==> config.mk <==
export PLATFORM = ihp-sg13g2
export DESIGN_NAME = direct_mapped_cache
export DESIGN_NICKNAME = d
export VERILOG_FILES = /design/src/rtl/direct_mapped_cache.sv
export SDC_FILE = /design/constraint.sdc
export NUM_CORES = 1
export LEC_CHECK = 0
export BUFFER_PORTS_ARGS = -buffer_cell sg13g2_buf_4
export CAP_MARGIN = 20
export CORE_ASPECT_RATIO = 0.7
export CORE_MARGIN = 18
export CORE_UTILIZATION = 39
export DETAILED_ROUTE_END_ITERATION = 16
export PLACE_DENSITY = 0.59
export SYNTH_ARGS = -nofsm -noshare
export SYNTH_HDL_FRONTEND = slang
export SYNTH_SLANG_ARGS = --single-unit
==> constraint.sdc <==
create_clock -name clk -period 1.75 [get_ports clk]
set_input_delay 0.175 -clock clk [delete_from_list [all_inputs] [get_ports clk]]
set_output_delay 0.175 -clock clk [all_outputs]
set_load 0.1 [all_outputs]
==> src/rtl/direct_mapped_cache.sv <==
//==============================================================================
// Module      : direct_mapped_cache
// Description : Direct-mapped, write-back, write-allocate cache with a
//               block-streaming memory port.
// Revision    : 1.0 - initial release
//==============================================================================
`default_nettype none

module direct_mapped_cache #(
    parameter int DATA_WIDTH         = 32,
    parameter int ADDR_WIDTH         = 10,
    parameter int BLOCK_OFFSET_WIDTH = 3,
    parameter int INDEX_WIDTH        = 2
) (
    input  logic                                           clk,
    input  logic                                           rstn,
    input  logic                                           cpu_req,
    input  logic                                           cpu_we,
    input  logic [ADDR_WIDTH-1:0]                          cpu_addr,
    input  logic [DATA_WIDTH-1:0]                          cpu_wdata,
    output logic [DATA_WIDTH-1:0]                          cpu_rdata,
    output logic                                           cpu_ready,
    output logic [ADDR_WIDTH-1:0]                          mem_addr,
    output logic [(1<<BLOCK_OFFSET_WIDTH)*DATA_WIDTH-1:0]  mem_block_din,
    output logic                                           mem_we,
    input  logic                                           mem_valid,
    input  logic [DATA_WIDTH-1:0]                          mem_dout
);

    localparam int c_block_size = 1 << BLOCK_OFFSET_WIDTH;
    localparam int c_num_lines  = 1 << INDEX_WIDTH;
    localparam int c_tag_width  = ADDR_WIDTH - INDEX_WIDTH - BLOCK_OFFSET_WIDTH;
    localparam int c_cnt_width  = BLOCK_OFFSET_WIDTH + 1;

    typedef enum logic [2:0] {
        IDLE       = 3'd0,
        RESP       = 3'd1,
        WB_SETUP   = 3'd2,
        WB         = 3'd3,
        FILL_SETUP = 3'd4,
        FILL       = 3'd5
    } state_t;

    state_t                  r_state;
    state_t                  w_next;

    logic [DATA_WIDTH-1:0]   r_data [c_num_lines][c_block_size];
    logic [c_tag_width-1:0]  r_tag  [c_num_lines];
    logic [c_num_lines-1:0]  r_valid;
    logic [c_num_lines-1:0]  r_dirty;
    logic [DATA_WIDTH-1:0]   r_rdata;
    logic [ADDR_WIDTH-1:0]   r_mem_addr;
    logic [c_cnt_width-1:0]  r_cnt;

    logic [BLOCK_OFFSET_WIDTH-1:0] w_offset;
    logic [INDEX_WIDTH-1:0]        w_index;
    logic [c_tag_width-1:0]        w_tag;
    logic                          w_hit;
    logic                          w_victim_dirty;
    logic                          w_last_beat;
    logic [ADDR_WIDTH-1:0]         w_victim_addr;
    logic [ADDR_WIDTH-1:0]         w_fill_addr;

    assign w_offset       = cpu_addr[BLOCK_OFFSET_WIDTH-1:0];
    assign w_index        = cpu_addr[BLOCK_OFFSET_WIDTH +: INDEX_WIDTH];
    assign w_tag          = cpu_addr[ADDR_WIDTH-1 -: c_tag_width];
    assign w_hit          = r_valid[w_index] && (r_tag[w_index] == w_tag);
    assign w_victim_dirty = r_valid[w_index] && r_dirty[w_index];
    assign w_last_beat    = mem_valid && (r_cnt == c_cnt_width'(c_block_size - 1));
    assign w_victim_addr  = {r_tag[w_index], w_index, {BLOCK_OFFSET_WIDTH{1'b0}}};
    assign w_fill_addr    = {w_tag, w_index, {BLOCK_OFFSET_WIDTH{1'b0}}};

    assign cpu_rdata = r_rdata;
    assign cpu_ready = (r_state == RESP);
    assign mem_we    = (r_state == WB_SETUP) || (r_state == WB);
    assign mem_addr  = r_mem_addr;

    // The victim line is read straight from the array; it cannot change during WB.
    for (genvar i = 0; i < c_block_size; i++) begin : g_din
        assign mem_block_din[i*DATA_WIDTH +: DATA_WIDTH] = r_data[w_index][i];
    end

    always_comb begin
        w_next = r_state;
        case (r_state)
            IDLE: begin
                if (cpu_req) begin
                    if (w_hit)               w_next = RESP;
                    else if (w_victim_dirty) w_next = WB_SETUP;
                    else                     w_next = FILL_SETUP;
                end
            end
            RESP:       w_next = IDLE;
            WB_SETUP:   w_next = WB;
            WB:         if (w_last_beat) w_next = FILL_SETUP;
            FILL_SETUP: w_next = FILL;
            FILL:       if (w_last_beat) w_next = IDLE;
            default:    w_next = IDLE;
        endcase
    end

    // Setup states present the inverted target so the memory always sees a new address.
    always_ff @(posedge clk) begin
        if (!rstn) begin
            r_state    <= IDLE;
            r_valid    <= '0;
            r_dirty    <= '0;
            r_rdata    <= '0;
            r_mem_addr <= '0;
            r_cnt      <= '0;
        end else begin
            r_state <= w_next;
            case (r_state)
                IDLE: begin
                    if (cpu_req) begin
                        if (w_hit) begin
                            if (cpu_we) r_dirty[w_index] <= 1'b1;
                            else        r_rdata <= r_data[w_index][w_offset];
                        end else if (w_victim_dirty) begin
                            r_mem_addr <= ~w_victim_addr;
                        end else begin
                            r_mem_addr <= ~w_fill_addr;
                        end
                    end
                end
                WB_SETUP: begin
                    r_mem_addr <= w_victim_addr;
                    r_cnt      <= '0;
                end
                WB: begin
                    if (mem_valid) r_cnt <= r_cnt + c_cnt_width'(1);
                    if (w_last_beat) begin
                        r_dirty[w_index] <= 1'b0;
                        r_mem_addr       <= ~w_fill_addr;
                    end
                end
                FILL_SETUP: begin
                    r_mem_addr <= w_fill_addr;
                    r_cnt      <= '0;
                end
                FILL: begin
                    if (mem_valid) r_cnt <= r_cnt + c_cnt_width'(1);
                    if (w_last_beat) begin
                        r_valid[w_index] <= 1'b1;
                        r_dirty[w_index] <= 1'b0;
                    end
                end
                default: ;
            endcase
        end
    end

    // Line contents and tags carry no reset; the valid bits qualify them.
    always_ff @(posedge clk) begin
        if (rstn) begin
            if (r_state == IDLE && cpu_req && w_hit && cpu_we)
                r_data[w_index][w_offset] <= cpu_wdata;
            if (r_state == FILL && mem_valid) begin
                r_data[w_index][r_cnt[BLOCK_OFFSET_WIDTH-1:0]] <= mem_dout;
                if (w_last_beat) r_tag[w_index] <= w_tag;
            end
        end
    end

endmodule

`default_nettype wire

* Word-level counts from Yosys, hierarchy flattened *
Memories as Yosys holds them, arrays and structs flattened.
Cells that the tools add are included.

storage, ports and cells
  bits in registers = 57
  latch bits = 0
  memory bits (writable) = 1044
  bits in read-only memories = 0
  input bits = 79
  output and inout port bits = 300
  logic and storage cells = 615
  memories = 2

operators by class
  add/subtract/negate cells = 1
  multiply operators = 0
  divide/modulo/power cells = 0
  magnitude comparators = 6
  equality and inequality tests = 15
  shifts and indexed selects = 0
  mux-type cells = 297
  bitwise operators = 265
  reductions and logical operators = 23

memories
  memory  words  bits a word  rd ports  clocked after memory_dff  write ports  line  source
  r_data  4      256          1         0                         1            47    logic [DATA_WIDTH-1:0] r_data [c_num_lines][c_block_size];
  r_tag   4      5            1         0                         1            48    logic [c_tag_width-1:0] r_tag [c_num_lines];

operators with widths
  cell                                                                   count
  256-bit two-way mux                                                    2
  1-bit two-way mux                                                      267
  1-bit OR                                                               256
  32-bit demux with 3-bit select                                         2
  32-bit two-way mux                                                     4
  32-bit binary-select mux with 3-bit select                             1
  10-bit two-way mux                                                     4
  10-bit case mux with 4 select lines                                    1
  4-bit two-way mux                                                      5
  10-bit NOT                                                             2
  4-bit case mux with 2 select lines                                     2
  3-bit two-way mux                                                      5
  3-bit case mux with 5 select lines                                     1
  2-bit != test, second input constant                                   6
  1-bit logical AND                                                      10
  4-bit >= comparator, second input constant                             2
  4-bit by 1-bit < comparator with 1-bit output, second input constant   2
  3-bit NOT with 4-bit output                                            2
  4-bit OR                                                               2
  4-bit AND reduction                                                    2
  3-bit by 2-bit equality test with 1-bit output, second input constant  2
  3-bit equality test, second input constant                             2
  5-bit equality test                                                    1
  5-bit AND reduction                                                    1
  other kinds (18)                                                       23

* Longest topological paths before layout *
Gate-level depths: netlist (run 1).

  word-level depth = 9
  depth in mapped cells = 12

* Least setup slack after synthesis (run 1) *
OpenSTA, ideal clock, no wires.

  path type = in2reg
  start = input cpu_addr[4]
  end = register r_rdata[16], in the netlist cpu_rdata[16]
  library setup time = 126 ps
  data arrival time = 1614 ps
  required time = 1624 ps
  setup slack = 11 ps
  stages = 8
  path buffers = 3
  cell sequence = buf_8 > buf_2 > buf_1 > mux4_1 > a22oi_1 > nand4_1 > nor2_1 > nor3_1

on the way
  word-level cells in the longest chain between the ends = 4

RTL lines
  what                                                   line  source
  start: declaration                                     19    input logic [ADDR_WIDTH-1:0] cpu_addr,
  memory read 4 x 256 bit                                -
  via mem_block_din[144]                                 24    output logic [(1<<BLOCK_OFFSET_WIDTH)*DATA_WIDTH-1:0] mem_block_din,
  32-bit binary-select mux with 3-bit select             118   else r_rdata <= r_data[w_index][w_offset];
  32-bit two-way mux (implied by the code) (2 in a row)  118
  end signal: assignment                                 118
  end: declaration                                       51    logic [DATA_WIDTH-1:0] r_rdata;

The timed path passes the listed nets, and every way through them passes these cells. The select of a mux whose other input is x is not followed.
A chain may end at the register's enable or synchronous reset.

* Worst setup path in the final report (run 1) *
  start = memory r_tag[3][4] in the netlist's numbering
  end = memory r_data[0][124] in the netlist's numbering

on the way
  word-level cells in the longest chain between the ends = 9

RTL lines
  what                                       line  source
  start: declaration                         48
  memory read 4 x 5 bit                      -
  5-bit equality test                        67    assign w_hit = r_valid[w_index] && (r_tag[w_index] == w_tag);
  1-bit logical AND                          67
  1-bit logical AND (2 in a row)             156   if (r_state == IDLE && cpu_req && w_hit && cpu_we)
  1-bit two-way mux                          156
  1-bit two-way mux                          155   if (rstn) begin
  256-bit two-way mux (implied by the code)  157   r_data[w_index][w_offset] <= cpu_wdata;
  1-bit OR (no line)                         -
  end: declaration                           47

No other way between the ends.

==> results of run 1 <==
## report_power, final
group	total, mW	switching [mW]	internal (mW)
Clock	24.7	8.26	16.5
Sequential	34.6	0.118	34.5
Combinational	3.22	1.85	1.36
## per-layer routing
metal	part of all wire [%]	vias to the layer above
Metal5	0.37	-
Metal4	1.9	53
Metal3	51	585
Metal2	47	16900
Metal1	-	17900
## cells by family after synthesis
kind of cell              count (synthesis)  share of synthesized area, %
xor gates and xnor gates                  6                        0.0865
DFF                                    1099                          53.5
other                                     1                       0.00721
AOI/OAI and AO/OA                       216                          2.30
buffers and inverters                   668                          8.15
muxes                                  1570                          33.5
and+or+nand+nor                         275                          2.46
## registers in the layout, indices dropped and copies added, names as in the netlist
name       count
cpu_rdata     32
mem_addr       8
r_cnt          4
r_data      1024
r_dirty        4
r_state        3
r_tag         20
r_valid        4
## layout make-up
class / instances / area, µm²
fill: 13400 / 126000
sequential: 1099 / 53900
multi-input combinational: 2067 / 38900
timing repair buffer: 1359 / 20500
clock buffer: 198 / 8980
tie: 1099 / 7980
inverter: 20 / 118
## worst min-delay path: cells and delay by family
family | cells | cell delay, ns
buffers and inverters | 2 | 0.18
muxes | 1 | 0.10
and+or+nand+nor | 1 | 0.09
## cells in the final DEF, fill, tap and decap left out, types with 12 or more instances in the layout
master | Yosys | final
o21ai_1 | 32 | 32
nand2_1 | 35 | 35
a21oi_1 | 18 | 18
inv_1 | 17 | 17
tiehi | 1 | 1099
buf_16 | 49 | 304
buf_4 | 56 | 453
nor3_1 | 46 | 23
mux2_1 | 1305 | 1305
nand4_1 | 40 | 40
nand2b_1 | 12 | 12
and2_1 | 20 | 20
mux4_1 | 265 | 265
buf_2 | 63 | 123
buf_1 | 419 | 481
a221oi_1 | 13 | 13
buf_8 | 61 | 187
a22oi_1 | 148 | 148
nor2b_1 | 41 | 30
dfrbpq_1 | 1099 | 1088
nor3_2 | 2 | 25
nor2_1 | 52 | 50
## how the worst min path moves through the flow
stage | start | to | slack, ns | depth (start not counted)
detailed placement | r_cnt[3]$_SDFFE_PN0P_ | r_cnt[3]$_SDFFE_PN0P_ | 0.30 | 2
finish | rstn | mem_addr[9]$_SDFFE_PN0P_ | 0.15 | 4
floorplan | r_cnt[3]$_SDFFE_PN0P_ | r_cnt[3]$_SDFFE_PN0P_ | 0.28 | 2
CTS | rstn | mem_addr[9]$_SDFFE_PN0P_ | 0.02 | 4
global placement | r_cnt[3]$_SDFFE_PN0P_ | r_cnt[3]$_SDFFE_PN0P_ | 0.29 | 2
global route | rstn | r_valid[3]$_SDFFE_PN0P_ | 0.02 | 3
## timing repair
action	in CTS	in global routing
pin swaps	57	29
setup endpoints to repair	1152	1189
gates resized for setup	229	76
setup buffers	80	45
hold buffers	9	0
hold endpoints to repair	32	0
==> out/results.txt, run 1 <==
DR WL/cell = 43.9 µm
count of different cell masters after synthesis = 34
max_cap viols = 0
Slowest-stage cell, CP = mux4_1
Clock transition at path regs = 0.02 ns
CP delay by family, top = buffers and inverters
crit-path cells = mux4_1, xnor2_1, nor3_2, buf_8, buf_1, buf_8, and4_1, a22oi_1, buf_8, buf_16, buf_16, mux2_1
drt pass-1 iters = 5
FF-to-FF setup slack = -0.20 ns
Required @ worst endpoint = 2.07 ns
CTS root buf = buf_16
Min Clock Period, post-route = 1.95 ns
Initial Util = 39.2%
Final Power = 62.5 mW
worst vdd ir = 10.2 mV
final clock skew = 0.0189 ns
Setup Crit Path Kind = reg -> reg
Die W = 643 µm
Seq/Total Area, Yosys = 53.5%
I/O Buffers = 378
Area Growth Syn to Fin = 29.5%
syn avg cell area = 26.3 µm²
CP peak stage delay = 0.21 ns
drt total wl = 257,000 µm
antenna cells = 0
Final #Nets = 5,912
pwr dens = 480 nW/µm²
row cnt = 112
worst-path fanout max = 8
hold_ws = 0.147 ns
violated checks = max-fanout violations, negative setup slack
worst reg2reg path depth = 12
post-route design area = 130,000 µm²
Placer Congestion = 0.553
CP Launch Type = register
critical path buffer and inverter count = 6
depth of the CTS H-tree = 5
top post-synthesis cells by area = dfrbpq_1, mux2_1, mux4_1
via count = 35.4k
All-Layer GR Usage = 10.9%
synth cell count leaders = mux2_1, dfrbpq_1, buf_1, mux4_1, a22oi_1
Final Slew Violations = 0
final hold vios = 0
Worst path depth = 12
Slew Limit Headroom = 82.8%
most used routing layer = Metal2
Synth top area share = 53.5%
Ys Warns = 1
Critical Path End = r_data[0][124]$_DFFE_PP_
DRC viols = 0
status = finished, violations left
crit path DAT = 2.27 ns
vias per cell = 6.06
post-route setup slack = -0.204 ns
Reg-to-Reg Start = r_tag[3][4]$_DFFE_PP_
Metal2 global-route usage = 22.7%
maximum root-to-sink buffer count = 4
Yosys reg bits = 1,099
area leader, netlist = dfrbpq_1
max-fanout violation count = 1
Finished Layout Cells = 5,842
fraction of layout cells with a size suffix above 1 = 19.3%
Synth Flop Type = dfrbpq_1
Placed Area = 117,000 µm²
CORE AREA = 257,000 µm²
CP Capture Type = register
Pleak = 9050 nW
Metal3 routed WL = 131,000 µm
Final ANT Viol Nets = 0
first-pass GRT wire length = 355,000 µm
placed cell count = 5,530
hpwl dp = 199,000 µm
Netlist Area Pre-Place = 101,000 µm²
initial antenna violation count = 1
HP Class = in -> reg
count leader, synth = mux2_1
Metal4 routed WL = 4920 µm
maximum clock frequency = 512 MHz
Metal2 Routed Length = 120,000 µm
num ports = 379
largest net degree at the start of global routing = 17
# clock sinks = 1,099
die area = 297,000 µm²
unrepaired setup endpoints after global routing = true
vias in the first global route = 38.5k
crit-path most repeated cell = buf_8
Tcrit/Tclk final = 112%
setup_tns = -83.05 ns
Setup WS pre-CTS = -0.425 ns
tap cells = 0
Mapped Cells = 3,835
remaining global-route overflow = 0
grt Metal4 use = 0.287%
Iter 0 DRT Violations = 1,792
die extent in y = 461 µm
Core Util, Final = 50.8%
Slew @ Worst Pin = 0.432 ns
R2R Path End = r_data[0][124]$_DFFE_PP_
final setup vio count = 1,042
Metal3 GRT Util = 20.4%
Critical path origin = r_tag[3][4]$_DFFE_PP_
cts bufs inserted = 187
latest clock arrival within the worst-skew pair = 0.44 ns
TritonCTS clock tree = built
Note: power is estimated with default switching activity, not from simulation.
==> inputs of run 2 (changes only) <==
--- a/config.mk
+++ b/config.mk
@@ -11,7 +11,8 @@
 export CORE_MARGIN = 18
 export CORE_UTILIZATION = 39
 export DETAILED_ROUTE_END_ITERATION = 16
-export PLACE_DENSITY = 0.59
+export PLACE_DENSITY = 0.62
+export SETUP_SLACK_MARGIN = 0.15
 export SYNTH_ARGS = -nofsm -noshare
 export SYNTH_HDL_FRONTEND = slang
 export SYNTH_SLANG_ARGS = --single-unit
==> out/results.txt, run 2 (same netlist as run 1, synthesis figures left out) <==
Iter 0 DRT Violations = 1,509
TritonCTS clock tree = built
Placer Congestion = 0.537
remaining global-route overflow = 0
Area Growth Syn to Fin = 30.1%
HP Class = in -> reg
Final Slew Violations = 0
Final ANT Viol Nets = 0
Pleak = 9030 nW
status = finished, violations left
hold worst-path end = r_data[3][159]$_DFFE_PP_
worst-path fanout max = 8
CP delay by family, top = buffers and inverters
DRC viols = 0
# clock sinks = 1,099
Hold Path Stages = 3
hpwl dp = 196,000 µm
largest net degree at the start of global routing = 17
Slew Limit Headroom = 77.7%
worst vdd ir = 21.9 mV
depth of the CTS H-tree = 5
CP Launch Type = register
num ports = 379
CP Capture Type = register
Min Clock Period, post-route = 2.01 ns
Setup Crit Path Kind = reg -> reg
CTS root buf = buf_16
number of flip-flops in the largest register = 1,024
antenna cells = 0
R2R Path End = r_data[2][95]$_DFFE_PP_
fraction of layout cells with a size suffix above 1 = 19.5%
max-fanout violation count = 1
Setup WS pre-CTS = -0.349 ns
final setup vio count = 1,028
Largest Register = r_data
Final #Nets = 5,920
latest clock arrival within the worst-skew pair = 0.44 ns
Required @ worst endpoint = 2.05 ns
Die W = 643 µm
final clock skew = 0.0242 ns
DR WL/cell = 43.0 µm
Worst path depth = 12
tap cells = 0
most frequent cells in the layout = mux2_1, dfrbpq_1, tiehi
Clock transition at path regs = 0.03 ns
CORE AREA = 257,000 µm²
Core Util, Final = 51.0%
die area = 297,000 µm²
max_cap viols = 0
crit-path cells = nand2b_1, mux4_1, a221oi_1, buf_4, buf_1, buf_8, and4_2, a22oi_1, buf_8, buf_4, buf_16, mux2_1
All-Layer GR Usage = 10.7%
pwr dens = 478 nW/µm²
cts bufs inserted = 187
unrepaired setup endpoints after global routing = true
Hold Crit Start = mem_dout[31]
first-pass GRT wire length = 351,000 µm
final hold vios = 0
vias in the first global route = 38.8k
worst reg2reg path depth = 12
die extent in y = 461 µm
Slew @ Worst Pin = 0.560 ns
most common cell after layout, fill and taps aside = mux2_1
Initial Util = 39.2%
Critical path origin = r_tag[3][3]$_DFFE_PP_
Reg-to-Reg Start = r_tag[3][3]$_DFFE_PP_
crit path DAT = 2.31 ns
violated checks = max-fanout violations, negative setup slack
initial antenna violation count = 0
Tcrit/Tclk final = 115%
maximum root-to-sink buffer count = 4
I/O Buffers = 378
Slowest-stage cell, CP = a221oi_1
drt total wl = 252,000 µm
maximum clock frequency = 498 MHz
critical path buffer and inverter count = 6
FF-to-FF setup slack = -0.26 ns
CP peak stage delay = 0.22 ns
vias per cell = 6.03
via count = 35.3k
post-route setup slack = -0.256 ns
row cnt = 112
hold_ws = 0.152 ns
drt pass-1 iters = 5
## run 2: worst reg2reg max path: stages (launching register included)
cell and delay, ns:
dfrbpq_1 0.21, nand2b_1 0.11, mux4_1 0.20, a221oi_1 0.22, buf_4 0.17, buf_1 0.09, buf_8 0.08, and4_2 0.21
a22oi_1 0.12, buf_8 0.15, buf_4 0.09, buf_16 0.08, mux2_1 0.14
## run 2: how the worst max path moves through the flow
stage	end
6_report	r_data[2][95]$_DFFE_PP_
5_1_grt	r_data[1][170]$_DFFE_PP_
4_1_cts	r_data[1][173]$_DFFE_PP_
3_5_place_dp	cpu_rdata[23]$_SDFFE_PN0P_
3_3_place_gp	cpu_rdata[20]$_SDFFE_PN0P_
2_1_floorplan	r_data[0][130]$_DFFE_PP_
## run 2: repair_timing
item	in CTS	in global routing
hold buffers	9	0
pin swaps	50	19
cloned	0	0
resized for setup	296	74
setup endpoints to repair	1283	1257
endpoints found under the hold margin	34	0
setup buffers	102	54
## run 2: metal layers
metal | global-route usage [%] | routed length (µm) | vias to the layer above
Metal1 | - | - | 17900
Metal2 | 22.2 | 117000 | 16700
Metal3 | 20.2 | 130000 | 559
Metal4 | 0.243 | 4090 | 39
Metal5 | 0.131 | 1030 | -
## run 2: cell type report
class	instances	area, µm²
clock buffers	198	8980
fillers	13400	126000
inverters	20	118
multi-input cells	2067	38900
flip-flops and latches	1099	53800
tie cells	1099	7980
repair buffers	1367	21200
## run 2: power breakdown
part | total, mW | switching [mW] | internal (mW)
sequential | 34.6 | 0.122 | 34.5
clock | 24.7 | 8.27 | 16.5
combinational | 3.25 | 1.84 | 1.41
total | 62.6 | 10.2 | 52.3
## run 2: through the flow
| stage | setup TNS [ns] | area [µm²] | instances | power, mW |
|---|---|---|---|---|
| 6_report | -128.47 | 131000 | 5850 | 62.6 |
| 5_1_grt | -270.01 | 131000 | 5850 | 63.8 |
| 4_1_cts | -148.99 | 130000 | 5796 | 62.6 |
| 3_5_place_dp | -238.12 | 117000 | 5487 | 38.0 |
| 3_3_place_gp | -260.17 | 117000 | 5487 | 37.9 |
| 2_1_floorplan | 0 | 109000 | 4933 | 37.1 |
==> inputs of run 3 (changes only) <==
--- a/config.mk
+++ b/config.mk
@@ -16,3 +16,4 @@
 export SYNTH_ARGS = -nofsm -noshare
 export SYNTH_HDL_FRONTEND = slang
 export SYNTH_SLANG_ARGS = --single-unit
+export TNS_END_PERCENT = 10
==> out/results.txt, run 3 (same netlist as run 1, synthesis figures left out) <==
die extent in y = 461 µm
violated checks = max-fanout violations, negative setup slack
All-Layer GR Usage = 10.7%
Gate power share = 5.2%
Required @ worst endpoint = 2.06 ns
most frequent cells in the layout = mux2_1, tiehi, dfrbpq_1
antenna cells = 0
tap cells = 0
vias in the first global route = 38.6k
unrepaired setup endpoints after global routing = true
vias per cell = 6.10
I/O Buffers = 378
Min Clock Period, post-route = 1.89 ns
Metal4 routed WL = 4860 µm
switching fraction of total power = 16.3%
Slew Limit Headroom = 84.8%
Tcrit/Tclk final = 108%
maximum root-to-sink buffer count = 4
hpwl dp = 196,000 µm
CTS root buf = buf_16
initial antenna violation count = 0
Final Slew Violations = 0
final hold vios = 0
num ports = 379
maximum clock frequency = 528 MHz
crit-path cells = mux4_1, xnor2_1, a221oi_1, buf_8, nand4_1, buf_4, o21ai_1, buf_8, buf_16, mux2_1
Metal2 Routed Length = 114,000 µm
worst-path fanout max = 7
Final #Nets = 5,819
total internal power = 52.3 mW
status = finished, violations left
die area = 297,000 µm²
fraction of layout cells with a size suffix above 1 = 19.2%
Clock transition at path regs = 0.02 ns
Hold Path Stages = 6
Setup Crit Path Kind = reg -> reg
hold_ws = 0.149 ns
final clock skew = 0.0166 ns
Fillers = 13.5k
latest clock arrival within the worst-skew pair = 0.44 ns
Placed Area = 117,000 µm²
Placer Congestion = 0.535
depth of the CTS H-tree = 5
CORE AREA = 257,000 µm²
most common cell after layout, fill and taps aside = mux2_1
DRC viols = 0
drt pass-1 iters = 5
Largest Register = r_data
TritonCTS clock tree = built
Multi-input gate area = 38,800 µm²
DR WL/cell = 43.7 µm
Initial Util = 39.2%
remaining global-route overflow = 0
worst reg2reg path depth = 10
max-fanout violation count = 1
clock power share = 39.5%
Iter 0 DRT Violations = 1,603
post-route design area = 129,000 µm²
FF+latch area = 53,900 µm²
cts bufs inserted = 187
Die W = 643 µm
row cnt = 112
worst vdd ir = 15.1 mV
CP peak stage delay = 0.20 ns
Area Growth Syn to Fin = 28.0%
crit-path most repeated cell = buf_8
crit path DAT = 2.20 ns
Final Power = 62.6 mW
Metal3 routed WL = 132,000 µm
max_cap viols = 0
Setup WS pre-CTS = -0.346 ns
CP Launch Type = register
first-pass GRT wire length = 350,000 µm
Pleak = 9110 nW
via count = 35.1k
sequential share of power = 55.3%
largest net degree at the start of global routing = 17
setup_tns = -44.23 ns
Sw Pwr = 10.2 mW
pwr dens = 485 nW/µm²
# clock sinks = 1,099
final setup vio count = 655
CP Capture Type = register
Slew @ Worst Pin = 0.382 ns
number of flip-flops in the largest register = 1,024
post-route setup slack = -0.145 ns
Slowest-stage cell, CP = mux4_1
HP Class = in -> reg
Final ANT Viol Nets = 0
drt total wl = 251,000 µm
-- run 3: power groups by stage --
stage | Clock (mW) | Combinational (mW) | Sequential, mW
floorplan | 0 | 2.24 | 34.9
global placement | 0 | 3.10 | 34.9
detailed placement | 0 | 3.10 | 34.9
CTS | 24.8 | 3.18 | 34.6
global route | 25.7 | 3.44 | 34.6
finish | 24.7 | 3.26 | 34.6
-- run 3: metal layers --
metal | vias up | track usage (%) | part of all wire, %
Metal3 | 614 | 20.7 | 53
Metal2 | 16700 | 21.7 | 45
Metal1 | 17700 | - | -
Metal5 | - | 0.0372 | 0.13
Metal4 | 20 | 0.216 | 1.9
-- run 3: metrics by stage --
step                cells  util (%)
floorplan            4933         -
finish               5749      50.2
detailed placement   5494      45.4
global placement     5494      45.4
global route         5749      50.2
CTS                  5732      49.8
-- run 3: cell type report --
class,instances,area share [%]
clock buffers,198,6.97
inverters,20,0.0915
multi-input cells,2067,30.1
flip-flops and latches,1099,41.8
tie cells,1099,6.19
repair buffers,1266,14.9
-- run 3: timing repair --
| action | in CTS | in global routing |
|---|---|---|
| hold buffers | 9 | 0 |
| endpoints found under the hold margin | 36 | 0 |
| pin swaps | 24 | 14 |
| setup buffers | 31 | 17 |
| endpoints found under the setup margin | 1296 | 1249 |
| gates resized for setup | 243 | 101 |
| cloned | 0 | 0 |
-- run 3: path summary, 6_finish.rpt --
path	from	to	slack, ns
max	r_tag[3][1]$_DFFE_PP_	r_data[2][177]$_DFFE_PP_	-0.14
min reg2reg	mem_addr[4]$_SDFFE_PN0P_	mem_addr[4]$_SDFFE_PN0P_	0.30
min	cpu_addr[7]	mem_addr[7]$_SDFFE_PN0P_	0.15
max reg2reg	r_tag[3][1]$_DFFE_PP_	r_data[2][177]$_DFFE_PP_	-0.14
-- run 3: worst max-delay path: cells and delay by family (launching register included) --
| kind | cells | cell delay (ns) |
|---|---|---|
| buffers and inverters | 4 | 0.55 |
| muxes | 2 | 0.36 |
| AOI/OAI and AO/OA | 2 | 0.35 |
| DFF | 1 | 0.18 |
| and+or+nand+nor | 1 | 0.16 |
| xor gates and xnor gates | 1 | 0.15 |
